$ cat src/rtl/fp_final_pipe_if.sv
// Handshake and data bundle for the FP final pack/exception stage.
// The slave modport is the pipe's view; the master modport is the producer/consumer side.
interface fp_final_pipe_if #(
    parameter int WEXP  = 8,
    parameter int WFRAC = 23
);
    logic                  in_valid;
    logic                  in_ready;
    logic [WFRAC-1:0]      a_frac;
    logic [WFRAC-1:0]      b_frac;
    logic                  sa;
    logic                  sb;
    logic                  abig;
    logic                  ainf;
    logic                  binf;
    logic                  anan;
    logic                  bnan;
    logic                  asignan;
    logic                  bsignan;
    logic                  denorm;
    logic                  inex;
    logic                  expneg;
    logic [WEXP:0]         exp;
    logic                  effop;
    logic                  op;
    logic                  zero;
    logic [WFRAC-1:0]      roundsum;
    logic [1:0]            rmode;
    logic                  overtrap;
    logic                  undertrap;
    logic                  out_valid;
    logic                  out_ready;
    logic [WEXP+WFRAC:0]   result;
    logic [3:0]            out_flags;
    logic [3:0]            sticky_flags;
    logic                  flag_clear;
    logic                  trap_pulse;

    modport master (
        output in_valid, a_frac, b_frac, sa, sb, abig, ainf, binf, anan, bnan,
               asignan, bsignan, denorm, inex, expneg, exp, effop, op, zero,
               roundsum, rmode, overtrap, undertrap, out_ready, flag_clear,
        input  in_ready, out_valid, result, out_flags, sticky_flags, trap_pulse
    );

    modport slave (
        input  in_valid, a_frac, b_frac, sa, sb, abig, ainf, binf, anan, bnan,
               asignan, bsignan, denorm, inex, expneg, exp, effop, op, zero,
               roundsum, rmode, overtrap, undertrap, out_ready, flag_clear,
        output in_ready, out_valid, result, out_flags, sticky_flags, trap_pulse
    );
endinterface

$ cat src/rtl/fp_final_pipe.sv
// Two-stage pipelined IEEE-754 special-case resolution, packing and exception flagging
// for the FP adder, with valid/ready backpressure, sticky status and a trap pulse.
module fp_final_pipe #(
    parameter int WEXP  = 8,
    parameter int WFRAC = 23
) (
    input  logic            clk,
    input  logic            rst_n,
    fp_final_pipe_if.slave  bus
);

    // Trapped results are rebiased: overflow subtracts 3*2^(WEXP-2), which mod 2^WEXP is +2^(WEXP-2).
    localparam logic [WEXP-1:0] OVF_ADJ   = WEXP'(1 << (WEXP - 2));
    localparam logic [WEXP-1:0] UNF_ADJ   = WEXP'(3 << (WEXP - 2));
    localparam logic [WEXP-1:0] EXP_MAXFN = {{(WEXP-1){1'b1}}, 1'b0};
    localparam logic [WFRAC-1:0] QNAN_BIT = {1'b1, {(WFRAC-1){1'b0}}};

    logic w_s1Adv;
    logic w_s2Adv;
    logic w_outXfer;

    logic w_specInput;
    logic w_overflow;
    logic w_underflow;
    logic w_invalid;
    logic w_inexact;
    logic w_signMux;
    logic w_finalSign;

    logic                 r_s1Valid;
    logic [WFRAC-1:0]     r_s1AFrac;
    logic [WFRAC-1:0]     r_s1BFrac;
    logic                 r_s1ANan;
    logic                 r_s1BNan;
    logic                 r_s1Spec;
    logic                 r_s1Ovf;
    logic                 r_s1Unf;
    logic                 r_s1Inv;
    logic                 r_s1Inx;
    logic                 r_s1Sign;
    logic                 r_s1Zero;
    logic                 r_s1Denorm;
    logic [WEXP-1:0]      r_s1Exp;
    logic [WFRAC-1:0]     r_s1Round;
    logic [1:0]           r_s1Rmode;
    logic                 r_s1OvTrap;
    logic                 r_s1UnTrap;

    logic w_rp;
    logic w_rz;
    logic w_rm;
    logic w_clamp;
    logic w_ovfTrapped;
    logic w_trap;
    logic [WEXP-1:0]  w_biasExp;
    logic [WFRAC-1:0] w_nanFrac;
    logic [WEXP-1:0]  w_expOut;
    logic [WFRAC-1:0] w_fracOut;

    logic                 r_s2Valid;
    logic [WEXP+WFRAC:0]  r_result;
    logic [3:0]           r_flags;
    logic                 r_s2Trap;
    logic [3:0]           r_sticky;
    logic                 r_trapPulse;

    assign w_s2Adv   = ~r_s2Valid | bus.out_ready;
    assign w_s1Adv   = ~r_s1Valid | w_s2Adv;
    assign w_outXfer = r_s2Valid & bus.out_ready;

    assign w_specInput = bus.ainf | bus.binf | bus.anan | bus.bnan;
    assign w_overflow  = (bus.exp[WEXP] | (&bus.exp[WEXP-1:0])) & ~bus.expneg
                         & ~w_specInput & ~bus.zero;
    assign w_underflow = bus.expneg & (bus.inex | bus.undertrap);
    assign w_invalid   = (bus.ainf & bus.binf & bus.effop) | bus.asignan | bus.bsignan;
    assign w_inexact   = (bus.inex | (w_overflow & ~bus.overtrap)) & ~w_specInput;
    assign w_signMux   = bus.zero ? (bus.sa & bus.sb & ~bus.op)
                                  : ((bus.abig & bus.sa) | ((bus.sb ^ bus.op) & (~bus.abig | bus.sa)));
    assign w_finalSign = (bus.zero & (bus.rmode == 2'b11) & (bus.sa ^ bus.sb)) | w_signMux;

    always_ff @(posedge clk) begin
        if (!rst_n) begin
            r_s1Valid <= 1'b0;
        end else if (w_s1Adv) begin
            r_s1Valid <= bus.in_valid;
        end
    end

    always_ff @(posedge clk) begin
        if (w_s1Adv && bus.in_valid) begin
            r_s1AFrac  <= bus.a_frac;
            r_s1BFrac  <= bus.b_frac;
            r_s1ANan   <= bus.anan;
            r_s1BNan   <= bus.bnan;
            r_s1Spec   <= w_specInput;
            r_s1Ovf    <= w_overflow;
            r_s1Unf    <= w_underflow;
            r_s1Inv    <= w_invalid;
            r_s1Inx    <= w_inexact;
            r_s1Sign   <= w_finalSign;
            r_s1Zero   <= bus.zero;
            r_s1Denorm <= bus.denorm;
            r_s1Exp    <= bus.exp[WEXP-1:0];
            r_s1Round  <= bus.roundsum;
            r_s1Rmode  <= bus.rmode;
            r_s1OvTrap <= bus.overtrap;
            r_s1UnTrap <= bus.undertrap;
        end
    end

    assign w_rz         = (r_s1Rmode == 2'b01);
    assign w_rp         = (r_s1Rmode == 2'b10);
    assign w_rm         = (r_s1Rmode == 2'b11);
    assign w_clamp      = r_s1Ovf & (w_rz | (w_rp & r_s1Sign) | (w_rm & ~r_s1Sign));
    assign w_ovfTrapped = r_s1Ovf & r_s1OvTrap;
    assign w_biasExp    = r_s1Exp + (w_ovfTrapped ? OVF_ADJ : UNF_ADJ);
    assign w_trap       = w_ovfTrapped | (r_s1Unf & r_s1UnTrap) | r_s1Inv;
    // Forcing the MSB keeps the NaN quiet while the rest of the payload comes from the NaN operand.
    assign w_nanFrac    = (r_s1ANan ? r_s1AFrac : r_s1BFrac) | QNAN_BIT;

    always_comb begin
        w_expOut = r_s1Exp;
        if (w_ovfTrapped || ((r_s1Unf || r_s1Denorm) && r_s1UnTrap)) begin
            w_expOut = w_biasExp;
        end else if (r_s1Spec || r_s1Ovf || r_s1Unf || r_s1Zero || r_s1Denorm) begin
            if ((r_s1Unf || r_s1Zero || r_s1Denorm) && !r_s1Inv) begin
                w_expOut = '0;
            end else if (w_clamp) begin
                w_expOut = EXP_MAXFN;
            end else begin
                w_expOut = '1;
            end
        end
    end

    always_comb begin
        w_fracOut = r_s1Round;
        if (r_s1Spec || r_s1Ovf || r_s1Unf || r_s1Inv) begin
            if (r_s1ANan || r_s1BNan || r_s1Inv) begin
                w_fracOut = w_nanFrac;
            end else if (w_clamp) begin
                w_fracOut = '1;
            end else begin
                w_fracOut = '0;
            end
        end
    end

    always_ff @(posedge clk) begin
        if (!rst_n) begin
            r_s2Valid <= 1'b0;
            r_result  <= '0;
            r_flags   <= '0;
            r_s2Trap  <= 1'b0;
        end else if (w_s2Adv) begin
            r_s2Valid <= r_s1Valid;
            if (r_s1Valid) begin
                r_result <= {r_s1Sign, w_expOut, w_fracOut};
                r_flags  <= {r_s1Ovf, r_s1Unf, r_s1Inv, r_s1Inx};
                r_s2Trap <= w_trap;
            end
        end
    end

    // A clear and a new set in the same cycle leave the new flags standing.
    always_ff @(posedge clk) begin
        if (!rst_n) begin
            r_sticky    <= '0;
            r_trapPulse <= 1'b0;
        end else begin
            r_sticky    <= (bus.flag_clear ? 4'b0000 : r_sticky) | (w_outXfer ? r_flags : 4'b0000);
            r_trapPulse <= w_outXfer & r_s2Trap;
        end
    end

    assign bus.in_ready     = w_s1Adv;
    assign bus.out_valid    = r_s2Valid;
    assign bus.result       = r_result;
    assign bus.out_flags    = r_flags;
    assign bus.sticky_flags = r_sticky;
    assign bus.trap_pulse   = r_trapPulse;

endmodule

$ cat src/flat_wrapper.sv
// flat-port wrapper written by rule: the top's interface ports become plain ports
module fp_final_pipe_flat 
#(
    parameter int WEXP  = 8,
    parameter int WFRAC = 23
)
  (clk, rst_n, bus_in_valid, bus_a_frac, bus_b_frac, bus_sa, bus_sb, bus_abig, bus_ainf, bus_binf, bus_anan, bus_bnan, bus_asignan, bus_bsignan, bus_denorm, bus_inex, bus_expneg, bus_exp, bus_effop, bus_op, bus_zero, bus_roundsum, bus_rmode, bus_overtrap, bus_undertrap, bus_out_ready, bus_flag_clear, bus_in_ready, bus_out_valid, bus_result, bus_out_flags, bus_sticky_flags, bus_trap_pulse);
  fp_final_pipe_if #(.WEXP(WEXP), .WFRAC(WFRAC)) bus_i ();
  input  logic clk;
  input  logic rst_n;
  input wire logic [$bits(bus_i.in_valid)-1:0] bus_in_valid;
  input wire logic [$bits(bus_i.a_frac)-1:0] bus_a_frac;
  input wire logic [$bits(bus_i.b_frac)-1:0] bus_b_frac;
  input wire logic [$bits(bus_i.sa)-1:0] bus_sa;
  input wire logic [$bits(bus_i.sb)-1:0] bus_sb;
  input wire logic [$bits(bus_i.abig)-1:0] bus_abig;
  input wire logic [$bits(bus_i.ainf)-1:0] bus_ainf;
  input wire logic [$bits(bus_i.binf)-1:0] bus_binf;
  input wire logic [$bits(bus_i.anan)-1:0] bus_anan;
  input wire logic [$bits(bus_i.bnan)-1:0] bus_bnan;
  input wire logic [$bits(bus_i.asignan)-1:0] bus_asignan;
  input wire logic [$bits(bus_i.bsignan)-1:0] bus_bsignan;
  input wire logic [$bits(bus_i.denorm)-1:0] bus_denorm;
  input wire logic [$bits(bus_i.inex)-1:0] bus_inex;
  input wire logic [$bits(bus_i.expneg)-1:0] bus_expneg;
  input wire logic [$bits(bus_i.exp)-1:0] bus_exp;
  input wire logic [$bits(bus_i.effop)-1:0] bus_effop;
  input wire logic [$bits(bus_i.op)-1:0] bus_op;
  input wire logic [$bits(bus_i.zero)-1:0] bus_zero;
  input wire logic [$bits(bus_i.roundsum)-1:0] bus_roundsum;
  input wire logic [$bits(bus_i.rmode)-1:0] bus_rmode;
  input wire logic [$bits(bus_i.overtrap)-1:0] bus_overtrap;
  input wire logic [$bits(bus_i.undertrap)-1:0] bus_undertrap;
  input wire logic [$bits(bus_i.out_ready)-1:0] bus_out_ready;
  input wire logic [$bits(bus_i.flag_clear)-1:0] bus_flag_clear;
  output wire logic [$bits(bus_i.in_ready)-1:0] bus_in_ready;
  output wire logic [$bits(bus_i.out_valid)-1:0] bus_out_valid;
  output wire logic [$bits(bus_i.result)-1:0] bus_result;
  output wire logic [$bits(bus_i.out_flags)-1:0] bus_out_flags;
  output wire logic [$bits(bus_i.sticky_flags)-1:0] bus_sticky_flags;
  output wire logic [$bits(bus_i.trap_pulse)-1:0] bus_trap_pulse;
  assign bus_i.in_valid = bus_in_valid;
  assign bus_i.a_frac = bus_a_frac;
  assign bus_i.b_frac = bus_b_frac;
  assign bus_i.sa = bus_sa;
  assign bus_i.sb = bus_sb;
  assign bus_i.abig = bus_abig;
  assign bus_i.ainf = bus_ainf;
  assign bus_i.binf = bus_binf;
  assign bus_i.anan = bus_anan;
  assign bus_i.bnan = bus_bnan;
  assign bus_i.asignan = bus_asignan;
  assign bus_i.bsignan = bus_bsignan;
  assign bus_i.denorm = bus_denorm;
  assign bus_i.inex = bus_inex;
  assign bus_i.expneg = bus_expneg;
  assign bus_i.exp = bus_exp;
  assign bus_i.effop = bus_effop;
  assign bus_i.op = bus_op;
  assign bus_i.zero = bus_zero;
  assign bus_i.roundsum = bus_roundsum;
  assign bus_i.rmode = bus_rmode;
  assign bus_i.overtrap = bus_overtrap;
  assign bus_i.undertrap = bus_undertrap;
  assign bus_i.out_ready = bus_out_ready;
  assign bus_i.flag_clear = bus_flag_clear;
  assign bus_in_ready = bus_i.in_ready;
  assign bus_out_valid = bus_i.out_valid;
  assign bus_result = bus_i.result;
  assign bus_out_flags = bus_i.out_flags;
  assign bus_sticky_flags = bus_i.sticky_flags;
  assign bus_trap_pulse = bus_i.trap_pulse;
  fp_final_pipe #(.WEXP(WEXP), .WFRAC(WFRAC)) u_core (.clk(clk), .rst_n(rst_n), .bus(bus_i));
endmodule
$ cat config.mk
export PLATFORM = asap7
export DESIGN_NAME = fp_final_pipe_flat
export DESIGN_NICKNAME = d
export VERILOG_FILES = /design/src/rtl/fp_final_pipe_if.sv /design/src/rtl/fp_final_pipe.sv /design/src/flat_wrapper.sv
export SDC_FILE = /design/constraint.sdc
export NUM_CORES = 1
export LEC_CHECK = 0
export BUFFER_PORTS_ARGS = -buffer_cell BUFx2_ASAP7_75t_R
export CAP_MARGIN = 0
export CORE_AREA = 0.8 0.8 12.9 13.1
export CORNER = WC
export CTS_CLUSTER_DIAMETER = 10
export DETAILED_ROUTE_END_ITERATION = 6
export DIE_AREA = 0 0 13.7 13.9
export PLACE_DENSITY = 0.86
export SKIP_CTS_REPAIR_TIMING = 1
export SLEW_MARGIN = 10
export SYNTH_ARGS = -nofsm -noshare
export SYNTH_HDL_FRONTEND = slang
export SYNTH_SLANG_ARGS = --single-unit
$ cat constraint.sdc
# times in ps, capacitances in fF
create_clock -name clk -period 1010 [get_ports clk]
set_input_delay 202 -clock clk [delete_from_list [all_inputs] [get_ports clk]]
set_output_delay 202 -clock clk [all_outputs]
set_load 3 [all_outputs]
==> impl_metrics.ini, run 1 <==
[timing]
setup_violations = 0
timing.fmax_mhz = 1490
finalCritPeriodShare_pct = 66.2
min_period_ps = 669
drv_slew = 0
fin_worst_skew_ps = 7.73
finalHoldViolCount = 0
timing.slew.headroom_pct = 28.6
rsz0062_at_grt = false
tightest_slew_ps = 229
fin_tns_setup_ps = 0

[clock_tree]
clk_latency_ps = 123
cts_buffer_depth = 2
cts_num_sinks = 133
numCtsBuffers = 17
h-tree-depth = 4
cts_tree = done
clk_pin_slew_ps = 22
root_buffer = BUFx4

[setup_path]
critPathArrivalTime_ps = 467
path_class = reg -> out
timing.rr.start = u_core.bus.out_valid
r2r_slack_ps = 485
worst-path-max-fanout = 27
rr_endpoint = u_core.r_s2Trap
reg2reg_depth = 5
crit_top_cell = BUFx2
start_kind = flop
cp-end-kind = output port
slowest_stage = DFFHQNx1
required_ps = 808
cpPeakStageDelay_ps = 120
crit_chain = OR3x1, BUFx2, BUFx2

[synth]
synth-seq-area-share_pct = 45.2
synth_cells = 636
synth-seq-cells = 133
synthArstFlopShare_pct = 0
yosys_warnings = 1
ys_types = 33
synth_fp_nets = 738
ys.flop_type = DFFHQNx1
syn_area_per_cell_um2 = 0.135
synth_area_um2 = 85.8

[finish]
final_cell_mix = BUFx2, DFFHQNx1, AO21x1
area_growth_pct = 14.4
drive_gt1_share_pct = 35.2
fin_util_pct = 67.1
nets = 834
final_common_cell = BUFx2
num_antenna_cells = 0

[placement]
port_buffers = 142
dpl.hpwl_um = 1140
gp_congestion = 0.534

[die]
fp.dieH_um = 13.9
core-area_um2 = 146
dieArea_um2 = 190
ios = 145
start_util_pct = 58.7
rows = 45
die-width_um = 13.7

[global_route]
grt_first_pass_wirelength_um = 2620
grt-ovfl-total = 0
grt_use_total_pct = 10.7
grt_max_degree = 81
grt_pass1_vias = 5721

[routing]
first_iter_violations = 149
ant_nets = 0
vias = 5777
drc_errors = 0
dr.pass1.iters = 5
wirelength_um = 1620
m4_length_um = 165
wire_per_inst_um = 1.94
wl_m2_um = 601
avgViaCountPerCell = 6.92
m3_wirelength_um = 784

[hold_path]
hp-class = reg -> reg
min_delay_worst_endpoint = u_core.bus.sticky_flags[3]
hp-start = u_core.bus.out_flags[3]
min_path_cells = 1

[pwr]
leakage_nw = 1150
vdd_drop_max_mv = 1.09
powerDensity_nw_per_um2 = 3410
pwr-share-comb_pct = 14.9
seq_power_share_pct = 43.4
swShare_pct = 24.2
power.switching_w = 0.0000811
p_clk_share_pct = 41.8
cell_internal_pwr_w = 0.000253

[status]
status = complete, no violations

[flow_run]
drv_cap = 0
## layout make-up
cell class                 instances  area, µm²
clock buffer                      25       5.39
clock inverter                     7      0.583
fill                             699       48.1
inverter                          79       3.46
multi-input combinational        352       36.0
sequential                       133       38.8
tap                               90       2.62
timing repair buffer             149       11.4
## sequential cells by signal, indices dropped and copies added (netlist names), 2 cells and up
register / cells
u_core.bus.out_flags: 4
u_core.bus.result: 32
u_core.bus.sticky_flags: 4
u_core.r_s1AFrac: 22
u_core.r_s1BFrac: 22
u_core.r_s1Exp: 8
u_core.r_s1Rmode: 2
u_core.r_s1Round: 23
## kinds of logic (layout without fill, tap and decap cells)
kind of cell           count (synthesis)  after routing  share of synthesized area [%]
flip-flops                           133            133                           45.2
XOR/XNOR                               3              3                          0.560
AO/OA/AOI/OAI                        192            192                           24.8
AND/OR/NAND/NOR                      157            157                           16.5
buffers and inverters                151            260                           12.9
## worst max-delay path, delay by kind of cell, from the launching register on
| family | cells | cell delay [ps] |
|---|---|---|
| AND/OR/NAND/NOR | 1 | 70 |
| flip-flops | 1 | 120 |
| buffers and inverters | 2 | 146 |
## synth_stat cells (all sizes together), types with 8 or more instances
master / count / share of area (%)
AO21: 88 / 9.0
BUF: 72 / 8.9
DFFHQN: 133 / 45
OA21: 9 / 1.1
NOR2: 65 / 6.6
AOI22: 22 / 3.7
INV: 79 / 4.0
AOI221: 8 / 1.9
OR2: 9 / 0.92
OR3: 13 / 1.3
NAND2: 27 / 2.8
OA211: 54 / 7.3
AND3: 28 / 2.9
## metal layers
layer / vias up / share of wire [%] / global-route usage, %
M5: 0 / 4.3 / 4.29
M2: 2992 / 37 / 22.7
M4: 94 / 10 / 4.16
M7: - / 0 / 0
M3: 377 / 48 / 21.4
M6: 0 / 0 / 0
M1: 2314 / - / -
## metrics by stage
stage	worst slack (ps)	total power [W]	instances	area, µm²	hold WS [ps]
final	341	0.000335	835	98.2	76.4
after global routing	323	0.000344	835	98.2	78.4
after CTS	342	0.000336	833	97.6	76.5
after detailed placement	357	0.000198	801	91.6	78.2
after global placement	363	0.000197	801	91.6	77.7
after floorplan	474	0.000191	636	85.8	75.0
## power by group through the flow
stage / combinational, W / sequential, W / clock (W)
6_report: 0.0000498 / 0.000145 / 0.000140
5_1_grt: 0.0000525 / 0.000146 / 0.000146
4_1_cts: 0.0000493 / 0.000145 / 0.000141
3_5_place_dp: 0.0000491 / 0.000149 / 0
3_3_place_gp: 0.0000484 / 0.000149 / 0
2_1_floorplan: 0.0000439 / 0.000147 / 0
## how the worst max path moves through the flow
stage | from | endpoint | slack, ps | depth (start not counted)
after detailed placement | bus_in_valid | u_core.r_s1BFrac[9] | 357 | 5
after floorplan | bus_out_ready | bus_in_ready | 474 | 3
after global routing | u_core.r_s1Valid | bus_in_ready | 323 | 3
final | u_core.r_s1Valid | bus_in_ready | 341 | 3
after global placement | bus_in_valid | u_core.r_s1Round[9] | 363 | 5
after CTS | u_core.r_s1Valid | bus_in_ready | 342 | 3
(Power assumes the default switching activity.)
==> inputs of run 2 (changes only) <==
--- a/config.mk
+++ b/config.mk
@@ -7,12 +7,12 @@
 export LEC_CHECK = 0
 export BUFFER_PORTS_ARGS = -buffer_cell BUFx2_ASAP7_75t_R
 export CAP_MARGIN = 0
-export CORE_AREA = 0.8 0.8 12.9 13.1
+export CORE_AREA = 0.8 0.8 13.4 13.6
 export CORNER = WC
 export CTS_CLUSTER_DIAMETER = 10
 export DETAILED_ROUTE_END_ITERATION = 6
-export DIE_AREA = 0 0 13.7 13.9
-export PLACE_DENSITY = 0.86
+export DIE_AREA = 0 0 14.2 14.4
+export PLACE_DENSITY = 0.81
 export SKIP_CTS_REPAIR_TIMING = 1
 export SLEW_MARGIN = 10
 export SYNTH_ARGS = -nofsm -noshare
==> constraint.sdc (replaced) <==
# times in ps, capacitances in fF
create_clock -name clk -period 690 [get_ports clk]
set_input_delay 138 -clock clk [delete_from_list [all_inputs] [get_ports clk]]
set_output_delay 138 -clock clk [all_outputs]
set_load 3 [all_outputs]
==> run 2 against run 1 <==
Against the previous run: critical path type unchanged; sequential share of layout area down 0.19 points; die area up 7.4%; design area up 0.47%; sequential cell count unchanged.
==> impl_metrics.ini, run 2 (synthesized netlist as in run 1, its figures left out) <==
[placement]
place_ws_ps = 165
port_buffers = 142
place_inst = 809
gp_congestion = 0.553
dpl.hpwl_um = 1190

[finish]
nets = 836
fin_util_pct = 61.8
multi_input_area_um2 = 36.0
largest_register_ffs = 32
drive_gt1_share_pct = 35.3
final_common_cell = BUFx2
num_antenna_cells = 0
instances_no_fill = 840
final_cell_mix = BUFx2, DFFHQNx1, AO21x1
regArea_um2 = 38.8
area_growth_pct = 15.0
fill_cells = 819

[clock_tree]
h-tree-depth = 4
root_buffer = BUFx4
numCtsBuffers = 17
cts_num_sinks = 133
clk_pin_slew_ps = 22
cts_buffer_depth = 2
cts_tree = done
clk_latency_ps = 123

[setup_path]
worst-path-max-fanout = 12
path_class = reg -> out
start_kind = flop
critPathArrivalTime_ps = 427
required_ps = 552
cp-end-kind = output port

[global_route]
grt-ovfl-total = 0
grt_pass1_vias = 5592
grt_first_pass_wirelength_um = 2580
grt_use_total_pct = 9.95
grt_max_degree = 54

[timing]
drv_slew = 0
finalCritPeriodShare_pct = 81.9
finalHoldViolCount = 0
setup_violations = 0
timing.slew.headroom_pct = 17.0
tightest_slew_ps = 266
setup_ws_ps = 125
rsz0062_at_grt = false
fin_worst_skew_ps = 8.06
min_period_ps = 565
timing.fmax_mhz = 1770
fin_tns_setup_ps = 0
hold-worst-slack_ps = 47.1

[routing]
drc_errors = 0
wirelength_um = 1620
wire_per_inst_um = 1.92
vias = 5670
avgViaCountPerCell = 6.75
ant_nets = 0
dr.pass1.iters = 4
first_iter_violations = 124

[die]
core-area_um2 = 160
fp.dieH_um = 14.4
dieArea_um2 = 204
start_util_pct = 53.8
die-width_um = 14.2
rows = 47
ios = 145

[pwr]
vdd_drop_max_mv = 1.99
leakage_nw = 1160
powerDensity_nw_per_um2 = 5150

[hold_path]
hp-class = in -> reg

[flow_run]
drv_cap = 0

[status]
status = complete, no violations
-- run 2: cell types whose count changed in the layout (fill, tap and decap cells not counted), sizes merged --
cell	before	now
INV	86	85
BUF	174	176
-- run 2: worst max-delay path, stage by stage, from the launching register on --
cell and delay [ps]:
DFFHQNx1 117, OR3x1 77, BUFx2 60, BUFx2 50
-- run 2: per-layer routing --
metal | vias to the layer above | track usage (%) | wire, µm
M5 | 0 | 3.85 | 77
M6 | 0 | 0 | 0
M7 | - | 0 | 0
M4 | 99 | 3.76 | 171
M3 | 349 | 19.3 | 766
M1 | 2317 | - | -
M2 | 2905 | 22.0 | 601
-- run 2: power breakdown --
part / switching [W] / leakage, nW / internal (W)
clock network: 0.0000722 / 136 / 0.000151
registers: 0.0000134 / 392 / 0.000199
logic: 0.0000328 / 629 / 0.0000388
total: 0.000118 / 1160 / 0.000389
-- run 2: worst paths after layout --
path                            slack (ps)                    start                          to  cells past startpoint
worst max register to register         222         u_core.r_s1Valid        u_core.r_s1Round[13]                      5
worst min register to register          72  u_core.bus.out_flags[0]  u_core.bus.sticky_flags[0]                      1
worst min-delay path                    47          bus_roundsum[9]         u_core.r_s1Round[9]                      2
worst max-delay path                   125         u_core.r_s1Valid                bus_in_ready                      3
-- run 2: area by class of cell --
type,instances,share of cell area (%)
Timing Repair Buffer,151,11.4
Tap cell,94,2.78
Sequential cell,133,39.3
Clock inverter,6,0.473
Inverter,79,3.50
Multi-Input combinational cell,352,36.4
Clock buffer,25,6.16
-- run 2: per-stage QoR --
stage                     area, µm²  power [W]
after floorplan                85.8   0.000279
after global placement         92.2   0.000289
after detailed placement       92.2   0.000290
after CTS                      98.7   0.000510
after global routing           98.7   0.000521
final                          98.7   0.000508
==> inputs of run 3 (changes only) <==
--- a/config.mk
+++ b/config.mk
@@ -7,12 +7,12 @@
 export LEC_CHECK = 0
 export BUFFER_PORTS_ARGS = -buffer_cell BUFx2_ASAP7_75t_R
 export CAP_MARGIN = 0
-export CORE_AREA = 0.8 0.8 13.4 13.6
+export CORE_AREA = 0.8 0.8 14.1 14.3
 export CORNER = WC
 export CTS_CLUSTER_DIAMETER = 10
 export DETAILED_ROUTE_END_ITERATION = 6
-export DIE_AREA = 0 0 14.2 14.4
-export PLACE_DENSITY = 0.81
+export DIE_AREA = 0 0 14.9 15.1
+export PLACE_DENSITY = 0.77
 export SKIP_CTS_REPAIR_TIMING = 1
 export SLEW_MARGIN = 10
 export SYNTH_ARGS = -nofsm -noshare
==> constraint.sdc (replaced) <==
# times in ps, capacitances in fF
create_clock -name clk -period 488 [get_ports clk]
set_input_delay 97.6 -clock clk [delete_from_list [all_inputs] [get_ports clk]]
set_output_delay 97.6 -clock clk [all_outputs]
set_load 3 [all_outputs]
==> run 3 against run 2 <==
Against the previous run: register-to-register slack worse by 140 ps; hold slack lost 40 ps; sequential cell count is the same; die area grew 10%; critical endpoint unchanged; largest cell class unchanged; largest power group unchanged; highest routed layer unchanged.
==> impl_metrics.ini, run 3 (synthesized netlist as in run 1, its figures left out) <==
[setup_path]
cp_top_family = buffers and inverters
path_class = reg -> out
crit_chain = OR3x1, BUFx4f, BUFx2
cp-end-kind = output port
critPathLaunch = u_core.bus.out_valid
critical_path.endpoint = bus_in_ready
cpPeakStageDelay_ps = 89
timing.rr.start = u_core.r_s1Ovf
rr_endpoint = u_core.bus.result[6]
worst-path-max-fanout = 12
critPathArrivalTime_ps = 375
path_depth = 3
r2r_slack_ps = 81
start_kind = flop
slowest_stage = DFFHQNx1
reg2reg_depth = 5
required_ps = 390
path_buf_inv = 2

[timing]
timing.slew.headroom_pct = 29.8
timing.fmax_mhz = 2120
hold-worst-slack_ps = 7.38
finalCritPeriodShare_pct = 96.7
tightest_slew_ps = 225
drv_slew = 0
min_period_ps = 472
finalHoldViolCount = 0
setup_violations = 0
fin_worst_skew_ps = 7.62

[global_route]
grt_use_total_pct = 9.30
use_m3_pct = 17.5
grt_first_pass_wirelength_um = 2670
grt_use_m4_pct = 3.37
grt-ovfl-total = 0
busiest_layer = M2
grt_pass1_vias = 5726
m2_usage_pct = 20.5
grt_max_degree = 46

[routing]
wirelength_um = 1710
ant_nets = 0
avgViaCountPerCell = 6.74
vias = 5966
wire_per_inst_um = 1.93
first_iter_violations = 134
drc_errors = 0
dr.pass1.iters = 4

[finish]
drive_gt1_share_pct = 38.6
num_antenna_cells = 0
area_growth_pct = 18.7
final_common_cell = BUFx2
fin_util_pct = 58.0
nets = 876
final_cell_mix = BUFx2, DFFHQNx1, AO21x1
largest_register_ffs = 32

[pwr]
pwr-share-comb_pct = 15.3
power.switching_w = 0.000170
seq_power_share_pct = 42.1
powerDensity_nw_per_um2 = 6970
p_clk_share_pct = 42.6
cell_internal_pwr_w = 0.000539
leakage_nw = 1200
swShare_pct = 23.9
vdd_drop_max_mv = 2.15

[clock_tree]
clk_latency_ps = 124
clk_pin_slew_ps = 22
numCtsBuffers = 17
cts_tree = done
h-tree-depth = 4
root_buffer = BUFx4
cts_buffer_depth = 2
cts_num_sinks = 133

[placement]
dpl.hpwl_um = 1240
port_buffers = 142
gp_congestion = 0.576

[flow_run]
drv_cap = 0

[die]
start_util_pct = 48.8
fp.dieH_um = 15.1
ios = 145
rows = 49
core-area_um2 = 176
dieArea_um2 = 225
die-width_um = 14.9

[status]
status = complete, no violations

[hold_path]
min_path_cells = 2
hp-class = in -> reg
## run 3: cell types whose count changed in the layout (fill, tap and decap cells not counted), sizes merged
cell  previous run  this run
INV             85        84
BUF            176       218
## run 3: cell type report
cell class,instances,area [µm²]
fill,873,73.8
timing repair buffer,191,14.6
tap,98,2.86
inverter,79,3.46
clock inverter,5,0.467
sequential,133,38.8
clock buffer,27,5.80
multi-input combinational,352,36.0
## run 3: worst min path at each step
| stage | slack, ps | end | startpoint |
|---|---|---|---|
| after floorplan | 75 | u_core.bus.sticky_flags[0] | u_core.bus.out_flags[0] |
| after global placement | 78 | u_core.bus.sticky_flags[0] | u_core.bus.sticky_flags[0] |
| after detailed placement | 79 | u_core.bus.sticky_flags[3] | u_core.bus.out_flags[3] |
| after CTS | 2 | u_core.r_s1BFrac[20] | bus_b_frac[20] |
| after global routing | 0.004 | u_core.r_s1BFrac[10] | bus_b_frac[10] |
| final | 7 | u_core.r_s1BFrac[17] | bus_b_frac[17] |
## run 3: layer usage
metal	routed length, µm	vias up	share of wire, %
M1	-	2398	-
M3	798	370	47
M7	0	-	0
M2	655	3088	38
M4	157	110	9.2
M6	0	0	0
M5	96	0	5.6
## run 3: metrics by stage
| stage | instance area (µm²) | setup WS, ps | TNS (ps) | cells | total power, W |
|---|---|---|---|---|---|
| 3_5_place_dp | 93.7 | 79.6 | 0 | 827 | 0.000412 |
| 4_1_cts | 100 | -25.9 | -25.9 | 859 | 0.000710 |
| 2_1_floorplan | 85.8 | 105 | 0 | 636 | 0.000394 |
| 5_1_grt | 102 | -0.895 | -0.895 | 885 | 0.000729 |
| 6_report | 102 | 15.9 | 0 | 885 | 0.000710 |
| 3_3_place_gp | 93.7 | 83.2 | 0 | 827 | 0.000410 |
## run 3: power groups by stage
stage                     combinational [W]  clock (W)  sequential (W)
after CTS                          0.000106   0.000305        0.000299
after global routing               0.000115   0.000314        0.000300
final                              0.000109   0.000302        0.000299
after detailed placement           0.000106          0        0.000306
after global placement             0.000104          0        0.000306
after floorplan                   0.0000902          0        0.000304
